--- config.mk ---
export PLATFORM = ihp-sg13g2
export DESIGN_NAME = mem_xfer_seq
export DESIGN_NICKNAME = d
export VERILOG_FILES = /design/src/rtl/mem_ctrl_pkg.sv /design/src/rtl/mem_xfer_seq.sv
export SDC_FILE = /design/constraint.sdc
export NUM_CORES = 1
export LEC_CHECK = 0
export BUFFER_PORTS_ARGS = -buffer_cell sg13g2_buf_2
export CAP_MARGIN = 25
export CORE_AREA = 18 18 99 102
export CTS_CLUSTER_DIAMETER = 40
export CTS_CLUSTER_SIZE = 5
export DETAILED_ROUTE_END_ITERATION = 10
export DIE_AREA = 0 0 117 120
export MAX_ROUTING_LAYER = Metal4
export PLACE_DENSITY = 0.79
export SKIP_CTS_REPAIR_TIMING = 1
export SYNTH_ARGS = -nofsm -noshare
export SYNTH_HDL_FRONTEND = slang
export SYNTH_SLANG_ARGS = --single-unit
--- constraint.sdc ---
create_clock -name clk -period 2.49 [get_ports clk]
set_input_delay 0.498 -clock clk [delete_from_list [all_inputs] [get_ports clk]]
set_output_delay 0.498 -clock clk [all_outputs]
set_load 0.01 [all_outputs]
--- src/rtl/mem_ctrl_pkg.sv ---
// Shared MEM control-word definitions: command codes, sequencer states and a decode helper.
// Also used by the MEM control-word decoder.
package mem_ctrl_pkg;

  localparam logic [7:0] CTRL_NOP  = 8'h00;
  localparam logic [7:0] CTRL_LD_A = 8'h04;
  localparam logic [7:0] CTRL_LD_B = 8'h05;
  localparam logic [7:0] CTRL_CLR  = 8'h0F;
  localparam logic [7:0] CTRL_ST_A = 8'h06;
  localparam logic [7:0] CTRL_ST_B = 8'h07;
  localparam logic [7:0] CTRL_ST_R = 8'h70;

  typedef enum logic [1:0] {
    IDLE = 2'd0,
    REQ  = 2'd1,
    DONE = 2'd2
  } state_e;

  typedef enum logic [2:0] {
    K_NOP = 3'd0,
    K_RD  = 3'd1,
    K_WR  = 3'd2,
    K_CLR = 3'd3,
    K_ILL = 3'd4
  } kind_e;

  // Classify a control word into the kind of transfer it requests.
  function automatic kind_e ctrl_kind(input logic [7:0] c);
    case (c)
      CTRL_NOP:                       ctrl_kind = K_NOP;
      CTRL_LD_A, CTRL_LD_B:           ctrl_kind = K_RD;
      CTRL_ST_A, CTRL_ST_B, CTRL_ST_R: ctrl_kind = K_WR;
      CTRL_CLR:                       ctrl_kind = K_CLR;
      default:                        ctrl_kind = K_ILL;
    endcase
  endfunction

endpackage

--- src/rtl/mem_xfer_seq.sv ---
// Memory transfer sequencer: runs one req/ack access per MEM control word and
// returns a single-cycle load or clear strobe to the datapath.
module mem_xfer_seq
  import mem_ctrl_pkg::*;
#(
  parameter int DW      = 4,
  parameter int AW      = 4,
  parameter int TIMEOUT = 15,
  parameter int CW      = 4
) (
  input  logic          clk,
  input  logic          rst_n,
  input  logic          ctrl_valid,
  input  logic [7:0]    ctrl,
  input  logic [AW-1:0] addr,
  output logic          ctrl_ready,
  input  logic [DW-1:0] reg_a,
  input  logic [DW-1:0] reg_b,
  input  logic [DW-1:0] reg_r,
  output logic          ld_a,
  output logic          ld_b,
  output logic          clr_ab,
  output logic [DW-1:0] ld_data,
  output logic          mem_req,
  output logic          mem_we,
  output logic [AW-1:0] mem_addr,
  output logic [DW-1:0] mem_wdata,
  input  logic [DW-1:0] mem_rdata,
  input  logic          mem_ack,
  output logic          busy,
  output logic          err
);

  localparam logic [CW-1:0] TO_LAST = CW'(TIMEOUT - 1);
  localparam logic [CW-1:0] CNT_MAX = {CW{1'b1}};

  state_e        state_q, state_d;
  logic [7:0]    ctrl_q, ctrl_d;
  logic [CW-1:0] cnt_q, cnt_d;
  logic          ctrl_ready_q, ctrl_ready_d;
  logic          ld_a_q, ld_a_d;
  logic          ld_b_q, ld_b_d;
  logic          clr_ab_q, clr_ab_d;
  logic [DW-1:0] ld_data_q, ld_data_d;
  logic          mem_req_q, mem_req_d;
  logic          mem_we_q, mem_we_d;
  logic [AW-1:0] mem_addr_q, mem_addr_d;
  logic [DW-1:0] mem_wdata_q, mem_wdata_d;
  logic          busy_q, busy_d;
  logic          err_q, err_d;

  logic          accept_s;
  logic          timeout_s;
  kind_e         kind_in_s;
  logic [7:0]    ctrl_eff_s;
  logic [DW-1:0] wsel_s;

  assign accept_s  = ctrl_valid & ctrl_ready_q;
  assign kind_in_s = ctrl_kind(ctrl);
  // Timeout fires on the last allowed REQ cycle only if that cycle has no ack.
  assign timeout_s = (state_q == REQ) & ~mem_ack & (cnt_q == TO_LAST);
  // In IDLE the strobe decision comes straight from the incoming word (clear goes IDLE->DONE).
  assign ctrl_eff_s = (state_q == IDLE) ? ctrl : ctrl_q;

  // Write-data select for the incoming command.
  always_comb begin
    case (ctrl)
      CTRL_ST_A: wsel_s = reg_a;
      CTRL_ST_B: wsel_s = reg_b;
      CTRL_ST_R: wsel_s = reg_r;
      default:   wsel_s = {DW{1'b0}};
    endcase
  end

  // State register.
  always_ff @(posedge clk or negedge rst_n) begin
    if (!rst_n) begin
      state_q <= IDLE;
    end else begin
      state_q <= state_d;
    end
  end

  // Next-state logic.
  always_comb begin
    state_d = state_q;
    case (state_q)
      IDLE: begin
        if (accept_s) begin
          case (kind_in_s)
            K_RD, K_WR: state_d = REQ;
            K_CLR:      state_d = DONE;
            default:    state_d = IDLE;
          endcase
        end else begin
          state_d = IDLE;
        end
      end
      REQ: begin
        if (mem_ack) begin
          state_d = DONE;
        end else if (timeout_s) begin
          state_d = IDLE;
        end else begin
          state_d = REQ;
        end
      end
      DONE:    state_d = IDLE;
      default: state_d = IDLE;
    endcase
  end

  // Output and datapath next values; every port is driven from a flop.
  always_comb begin
    ctrl_d       = ctrl_q;
    mem_addr_d   = mem_addr_q;
    mem_wdata_d  = mem_wdata_q;
    mem_we_d     = mem_we_q;
    err_d        = err_q;
    ld_data_d    = ld_data_q;
    cnt_d        = cnt_q;

    if (accept_s) begin
      ctrl_d      = ctrl;
      mem_addr_d  = addr;
      mem_wdata_d = wsel_s;
      mem_we_d    = (kind_in_s == K_WR);
      err_d       = (kind_in_s == K_ILL);
    end else if (timeout_s) begin
      err_d = 1'b1;
    end else begin
      err_d = err_q;
    end

    if (state_d != REQ) begin
      mem_we_d = 1'b0;
    end else begin
      mem_we_d = mem_we_d;
    end

    // Counter is held at zero outside REQ, so it starts cleared on every REQ entry.
    if (state_q != REQ) begin
      cnt_d = {CW{1'b0}};
    end else if (!mem_ack && (cnt_q != CNT_MAX)) begin
      cnt_d = cnt_q + 1'b1;
    end else begin
      cnt_d = cnt_q;
    end

    if ((state_q == REQ) && mem_ack && (ctrl_kind(ctrl_q) == K_RD)) begin
      ld_data_d = mem_rdata;
    end else begin
      ld_data_d = ld_data_q;
    end

    ctrl_ready_d = (state_d == IDLE);
    busy_d       = (state_d != IDLE);
    mem_req_d    = (state_d == REQ);
    ld_a_d       = (state_d == DONE) && (ctrl_eff_s == CTRL_LD_A);
    ld_b_d       = (state_d == DONE) && (ctrl_eff_s == CTRL_LD_B);
    clr_ab_d     = (state_d == DONE) && (ctrl_eff_s == CTRL_CLR);
  end

  // Output and datapath registers.
  always_ff @(posedge clk or negedge rst_n) begin
    if (!rst_n) begin
      ctrl_q       <= 8'h00;
      cnt_q        <= {CW{1'b0}};
      ctrl_ready_q <= 1'b1;
      ld_a_q       <= 1'b0;
      ld_b_q       <= 1'b0;
      clr_ab_q     <= 1'b0;
      ld_data_q    <= {DW{1'b0}};
      mem_req_q    <= 1'b0;
      mem_we_q     <= 1'b0;
      mem_addr_q   <= {AW{1'b0}};
      mem_wdata_q  <= {DW{1'b0}};
      busy_q       <= 1'b0;
      err_q        <= 1'b0;
    end else begin
      ctrl_q       <= ctrl_d;
      cnt_q        <= cnt_d;
      ctrl_ready_q <= ctrl_ready_d;
      ld_a_q       <= ld_a_d;
      ld_b_q       <= ld_b_d;
      clr_ab_q     <= clr_ab_d;
      ld_data_q    <= ld_data_d;
      mem_req_q    <= mem_req_d;
      mem_we_q     <= mem_we_d;
      mem_addr_q   <= mem_addr_d;
      mem_wdata_q  <= mem_wdata_d;
      busy_q       <= busy_d;
      err_q        <= err_d;
    end
  end

  assign ctrl_ready = ctrl_ready_q;
  assign ld_a       = ld_a_q;
  assign ld_b       = ld_b_q;
  assign clr_ab     = clr_ab_q;
  assign ld_data    = ld_data_q;
  assign mem_req    = mem_req_q;
  assign mem_we     = mem_we_q;
  assign mem_addr   = mem_addr_q;
  assign mem_wdata  = mem_wdata_q;
  assign busy       = busy_q;
  assign err        = err_q;

endmodule
* Word level (Yosys, flattened, before mapping)
Index checks and enable logic that the tools add are counted.
** Cells by class
- $add $sub $neg :: 1
- $mul :: 0
- Div/mod/pow operators :: 0
- Order comparisons :: 0
- Eq/ne operators :: 27
- Shift-type cells :: 0
- Mux-type cells :: 15
- Bitwise gates (word level) :: 4
- Reduce and logical (&&, ||, !) cells :: 20
** Operators by type and width (number)
- $eq 8x3->1 const B :: 10
- $eq 8x4->1 const B :: 3
- $pmux 3 s4 :: 2
- $eq 8x7->1 const B :: 2
- $logic_not 8->1 :: 2
- $pmux 4 s3 :: 1
- $mux 4 :: 2
- $mux 8 :: 1
- $pmux 2 s2 :: 2
- $reduce_bool 2->1 :: 4
- $eq 3x1->1 const B :: 2
- $eq 3x2->1 const B :: 2
- $logic_and 1x1->1 :: 6
- $reduce_or 2->1 :: 3
- $reduce_or 3->1 :: 2
- $mux 1 :: 5
- $add 4x1->4 const B :: 1
- $eq 2x1->1 const B :: 2
- $eq 4x4->1 const B :: 1
- $logic_not 2->1 :: 2
- $mux 2 :: 2
- $ne 2x1->1 const B :: 2
- $ne 4x4->1 const B :: 1
- $and 1x1->1 :: 3
- other kinds (4) :: 4
** Storage, ports and cells
- Bits in registers :: 34
- Latch bits :: 0
- Memory bits (writable) :: 0
- Bits in read-only memories :: 0
- Output and inout port bits :: 20
- Logic and storage cells :: 81
- Memories kept :: 0

* Depth between registers and ports, before layout
Gate-level depths: netlist of the first run.
- Depth after elaboration :: 10
- Mapped depth :: 7
- Depth with buffers taken out :: 5

* Least setup slack after synthesis of the first run
Ideal clock, no wire load.
- Kind :: input to register
- Start point :: input port ctrl[0]
- End point :: register ld_data_q[0] (netlist: ld_data[0])
- Library setup time :: 122 ps
- Arrival time :: 1317 ps
- Data required time :: 2368 ps
- Path slack :: 1051 ps
- Stages :: 7
- Buffers on the path :: 2
- Cells stage by stage :: buf_8 -> nor2b_2 -> nand4_1 -> o21ai_1 -> and4_1 -> buf_4 -> mux2_1
** RTL lines
- start, declared :: line mem_xfer_seq.sv:14 : input logic [7:0] ctrl,
- end signal, assigned :: line mem_xfer_seq.sv:173 : ld_data_q <= {DW{1'b0}};
- end signal, assigned :: line mem_xfer_seq.sv:187 : ld_data_q <= ld_data_d;
- end, declared :: line mem_xfer_seq.sv:44 : logic [DW-1:0] ld_data_q, ld_data_d;

==> impl_results.md, run 1 <==
* Status: complete, no violations
* Clk buf depth at 2
* Core Box Area at around 6400 µm²
* Residual DRC at 0
* Max-slew violations at 0
* Cell count after synthesis at between 100 and 150
* Via/cell ratio at 5.769
* Placed Cells at 196
* Main synth FF type: dfrbpq_1
* Static leakage at 200.8 nW
* Max-fanout violation count at 0
* Fraction of layout cells with a size suffix above 1 at approximately 30%
* Area Growth Syn to Fin at 21.66%
* Fmax at roughly 710 MHz
* Clock root buffer: buf_4
* Buffers and inverters on the worst path at 1
* Hold Path Class: reg -> reg
* Post-route design area at ~3500 µm²
* I/O pin cnt at 52
* N_diodes at 0
* Tmin final at 1.408 ns
* Iter 0 DRT Violations at between 80 and 90
* First-pass GRT wire length at about 8.7 mm
* Crit path launch type: primary input
* Die area at between 10000 and 15000 µm²
* Sink Count at 33
* Post-Layout Cell Count at approximately 210
* Yosys warns at 1
* Top cell type by total area after synthesis: dfrbpq_1
* RSZ-0062 raised after global routing: no
* Worst-Margin Slew at 0.2275 ns
* Critical-path cell list: buf_2, nor2b_2, nand4_1, o21ai_1, and4_1, mux2_1
* Critical Path RT at 2.59 ns
* All-Layer GR Usage at between 7 and 8%
* Final setup violation count at 0
* Largest net degree at the start of global routing at 9
* Vias in the first global route at about 1300
* Hold Fails Final Rpt at 0
* Worst path top cell family by delay: simple AND/OR/NAND/NOR gates
* Vias at roughly 1200
* Power Total at roughly 1.1 mW
* Post-synthesis cell type count at 25
* Worst Hold Slack at 0.2923 ns
* Syn avg cell area at roughly 20 µm²
* Inserted Clock Buffers at 9
* Synth top area cells: dfrbpq_1 (57%), mux2_1 (13%), o21ai_1 (3.5%), nand2_1 (2.8%), a21oi_1 (2.6%)
* Crit path largest cell delay at approximately 0.23 ns
* Worst VDD drop at between 2 and 3 mV
* Gr ovfl total at 0
* CTS tree: built
* Worst-Skew Late Latency at around 0.22 ns
* Post-synthesis net count at ~180
* Crit end category: flop
* Initial antenna violation count at 0
* Synth top area share at a little under three fifths
* CP arrival at about 1.5 ns
* Total of max-cap violations at 0
* Initial Utilization at between 40 and 50%
* Relative max-transition margin at between 90% and 100%
* Die span in y at approximately 120 µm
* Critical path class: in -> reg
* Well-Tap Cells at 0
* # fillers at roughly 370
* Net count, final at ~240
* Port bufs at between 50 and 60
* Total negative slack at 0 ns
* Post-route ant nets at 0
* Commonest non-fill, non-tap cell in the layout: buf_2
* CP Max Fanout at 7
* GP Congestion at 0.7350
* Yosys reg bits at 33
* WL final at approximately 5.4 mm
* PD cells at roughly 320 nW/µm²
* # H-tree levels at 3
* Placed instance area at around 3300 µm²
* Die X at between 100 and 150 µm
* Num rows at 21
* Clock skew at 0.005029 ns
* Most frequent cells in the layout: buf_2 (51), dfrbpq_1 (33), mux2_1 (20)
* Post-detailed-route wirelength per cell at about 25 µm
* Clock Pin Slew Worst Setup and Hold Paths at about 0.04 ns
* Sequential share of the synthesized area at between 50% and 60%
* Hpwl dp at between 4 and 5 mm
* Crit-path slowest cell: and4_1
* Final period util at 56.55%
* Syn Std Cell Area at between 2000 and 3000 µm²
* Drt pass-1 iters at 4
logic make-up (layout without fill, tap and decap cells):
kind of cell	after synthesis	after routing	synth area share [%]
AOI/OAI and AO/OA	26	26	8.941
muxes	20	20	12.78
and+or+nand+nor	56	56	18.47
DFF	33	33	56.94
buffers and inverters	9	77	2.876
power breakdown:
part	switching, mW	internal, mW
Sequential	0.00962	0.742
Combinational	0.0375	0.0438
Clock	0.126	0.141
Total	0.173	0.926
synthesized netlist by cell type, types with 2 or more instances:
master    instances
dfrbpq_1         33
mux2_1           20
nand2_1          11
o21ai_1          11
a21oi_1           8
nand2b_1          6
nor2_1            6
nor3_1            6
nand3_1           5
a22oi_1           4
inv_1             4
nor2b_1           4
a21o_1            3
and4_1            3
buf_1             3
nor4_1            3
or2_1             3
and2_1            2
nand4_1           2
nor2b_2           2
metrics by stage:
stage          utilization [%]  worst slack (ns)
2_1_floorplan                -             1.051
3_3_place_gp             51.33            0.9183
3_5_place_dp             51.33            0.8640
4_1_cts                  53.97             1.087
5_1_grt                  53.97             1.018
6_report                 53.97             1.082
tightest hold or removal path: cells and delay by family, from the launching register on:
| family | cells | cell delay (ns) |
|---|---|---|
| AOI/OAI and AO/OA | 1 | 0.04 |
| and+or+nand+nor | 1 | 0.04 |
| DFF | 1 | 0.18 |
final cells by class:
type                            instances  area, µm²  area share [%]
Sequential cell                        33       1617           46.80
Clock inverter                          7      38.10           1.103
Timing Repair Buffer                   57      506.2           14.65
Inverter                                4      21.77          0.6303
Clock buffer                            9      130.6           3.782
Multi-Input combinational cell        102       1141           33.04
worst paths after layout:
kind / end / depth (start not counted) / slack, ns / start
max in group asynchronous: ld_b / 3 / 1.52 / rst_n
hold / removal: mem_wdata[0] / 2 / 0.29 / mem_wdata[0]
setup / recovery: ld_data[3] / 6 / 1.08 / ctrl_valid
min in group asynchronous: ctrl_q[5] / 1 / 0.52 / rst_n
setup reg to reg: ld_data[3] / 4 / 1.21 / state_q[0]
hold reg to reg: mem_wdata[0] / 2 / 0.29 / mem_wdata[0]
layer usage:
layer,GRT usage [%],wire (µm)
Metal5,-,0
Metal3,9.281,2456
Metal2,14.13,2872
Metal4,0,48
registers in the layout (all words and copies together), names as in the netlist:
register    count
err             1
state_q         2
mem_wdata       4
ld_data         4
mem_addr        4
ctrl_q          8
ctrl_ready      1
mem_we          1
ld_a            1
ld_b            1
busy            1
cnt_q           4
clr_ab          1
Note: power is estimated with default switching activity, not from simulation.
==> run 2, diff against run 1 <==
Clock period 2.49 ns to 1.4 ns, I/O delays scaled along.
==> impl_results.md, run 2 (synthesis gave the netlist of run 1 again) <==
* Status: complete, no violations
* Clock skew at 0.006124 ns (+0.001095 ns)
* N_diodes at 0 (unchanged)
* Biggest register: ctrl_q
* Hpwl dp at 4.482 mm (+2.4%)
* CP Max Fanout at 5 (-2)
* Hold Fails Final Rpt at 0 (unchanged)
* Initial antenna violation count at 0 (unchanged)
* Worst-Margin Slew at 0.2161 ns (-0.01136 ns)
* Critical path class: reg -> reg
* Most Crowded Layer GR: Metal2
* Num rows at 21 (unchanged)
* Vias at 1268 (+3.7%)
* Post-detailed-route wirelength per cell at 25.44 µm (+0.32%)
* Routed wl Metal3 at 2.487 mm (+1.3%)
* All-Layer GR Usage at 7.982% (+0.010 points)
* Inserted Clock Buffers at 9 (unchanged)
* I/O pin cnt at 52 (unchanged)
* Gr ovfl total at 0 (unchanged)
* Net Sw Frac at 15.78% (about the same)
* Power Total at 1.958 mW (+78%)
* Metal4 Usage GRT at 0% (unchanged)
* Max-slew violations at 0 (unchanged)
* Clock Pin Slew Worst Setup and Hold Paths at 0.04 ns (about the same)
* PD cells at 559.8 nW/µm² (+76%)
* Core Box Area at 6401 µm² (unchanged)
* Vias in the first global route at 1364 (+1.5%)
* Clk buf depth at 2 (unchanged)
* Tmin final at between 1 and 1.5 ns
* Most frequent cells in the layout: buf_2 (51), dfrbpq_1 (33), mux2_1 (20)
* Area Growth Syn to Fin at 23.19%
* Via/cell ratio at 5.817 (+0.83%)
* First-pass GRT wire length at 8.604 mm (-0.83%)
* Fraction of layout cells with a size suffix above 1 at 28.90% (-0.82 points)
* Crit path launch type: flop
* Die X at 117 µm (unchanged)
* GP Congestion at 0.7051 (-4.1%)
* Worst VDD drop at 6.169 mV (+140%)
* Max-fanout violation count at 0 (unchanged)
* DRT Metal2 WL at 2.976 mm (+3.6%)
* CTS tree: built
* Crit end category: flop
* Hold Path Class: in -> reg
* CP arrival at 1.30 ns (-0.21 ns)
* # H-tree levels at 3 (unchanged)
* Total of max-cap violations at 0 (unchanged)
* Combinational power share at 7.6% (+0.2 points)
* Die span in y at 120 µm (unchanged)
* Critical Path RT at 1.50 ns (-1.09 ns)
* Total negative slack at 0 ns (unchanged)
* Grt Metal2 use at 14.41% (+0.28 points)
* Post-route ant nets at 0 (unchanged)
* Initial Utilization at 44.36% (unchanged)
* RSZ-0062 raised after global routing: no
* Net count, final at 245 (+2.5%)
* Metal4 WL at 83 µm (+73%)
* Internal power at 1.649 mW (+78%)
* Worst-Skew Late Latency at 0.22 ns (about the same)
* Final setup violation count at 0 (unchanged)
* Static leakage at 203.0 nW (+1.1%)
* Port bufs at 51 (unchanged)
* Largest net degree at the start of global routing at 9 (unchanged)
* Well-Tap Cells at 0 (unchanged)
* Metal3 Use GR at 9.105% (-0.18 points)
* Clock Power Share at 24.2% (about the same)
* Iter 0 DRT Violations at 53 (-35%)
* Max reg flops at 8 (unchanged)
* Relative max-transition margin at 91.38% (+0.45 points)
* Placed Cells at 202 (+3.1%)
* Sink Count at 33 (unchanged)
* Clock root buffer: buf_4
* WL final at 5.547 mm (+3.2%)
* # fillers at 347 (-5.2%)
* Hold path depth at 2 (unchanged)
* Drt pass-1 iters at 4 (unchanged)
* Residual DRC at 0 (unchanged)
* Fmax at about 830 MHz
* Register share of total power at 68.3% (about the same)
* Psw at 0.3091 mW (+78%)
* Final period util at 86.06%
* Post-Layout Cell Count at 218 (+2.8%)
* Commonest non-fill, non-tap cell in the layout: buf_2
* Die area at 14040 µm² (unchanged)
* Reg2reg path depth at 5 (+1)
[run 2: cell types whose count changed in the layout (fill, tap and decap cells not counted), sizes merged]
cell | previous run | this run
buf | 66 | 72
[run 2: per-stage QoR]
step                      setup slack (ns)  hold WS, ns  utilization, %  cell area [µm²]
final                               0.1951       0.2492           54.65             3498
after global routing                0.1234       0.2360           54.65             3498
after CTS                           0.1981       0.2438           54.65             3498
after detailed placement            0.1017       0.2805           52.01             3329
after global placement              0.1387       0.2722           52.01             3329
after floorplan                     0.1793       0.2623               -             2840
[run 2: cell type report]
class	instances	area (µm²)	share of cell area [%]
Sequential cell	33	1617	46.21
Clock buffer	9	130.6	3.734
Timing Repair Buffer	63	549.8	15.72
Multi-Input combinational cell	102	1141	32.62
Inverter	4	21.77	0.6224
Clock inverter	7	38.10	1.089
[run 2: worst paths after layout]
path,start,to,slack (ns)
max in group asynchronous,rst_n,cnt_q[1],0.82
min,addr[0],mem_addr[0],0.25
max,state_q[0],ld_data[2],0.20
max reg2reg,state_q[0],ld_data[2],0.20
min reg2reg,mem_wdata[0],mem_wdata[0],0.29
min in group asynchronous,rst_n,ctrl_q[3],0.29
[run 2: layer usage]
metal | up-vias | share of wire (%)
Metal1 | 684 | -
Metal2 | 572 | 54
Metal3 | 12 | 45
Metal4 | 0 | 1.5
Metal5 | - | 0
[run 2: worst max-delay path, cell delays in order (launching register included)]
cell and delay, ns:
dfrbpq_1 0.22, or2_1 0.19, or3_1 0.17, o21ai_1 0.07, and4_1 0.26, mux2_1 0.18
[run 2: power by group through the flow]
stage / Sequential (mW) / Combinational, mW / Clock (mW)
after floorplan: 1.35 / 0.0685 / 0
after global placement: 1.35 / 0.146 / 0
after detailed placement: 1.35 / 0.149 / 0
after CTS: 1.34 / 0.149 / 0.484
after global routing: 1.34 / 0.162 / 0.526
final: 1.34 / 0.148 / 0.473
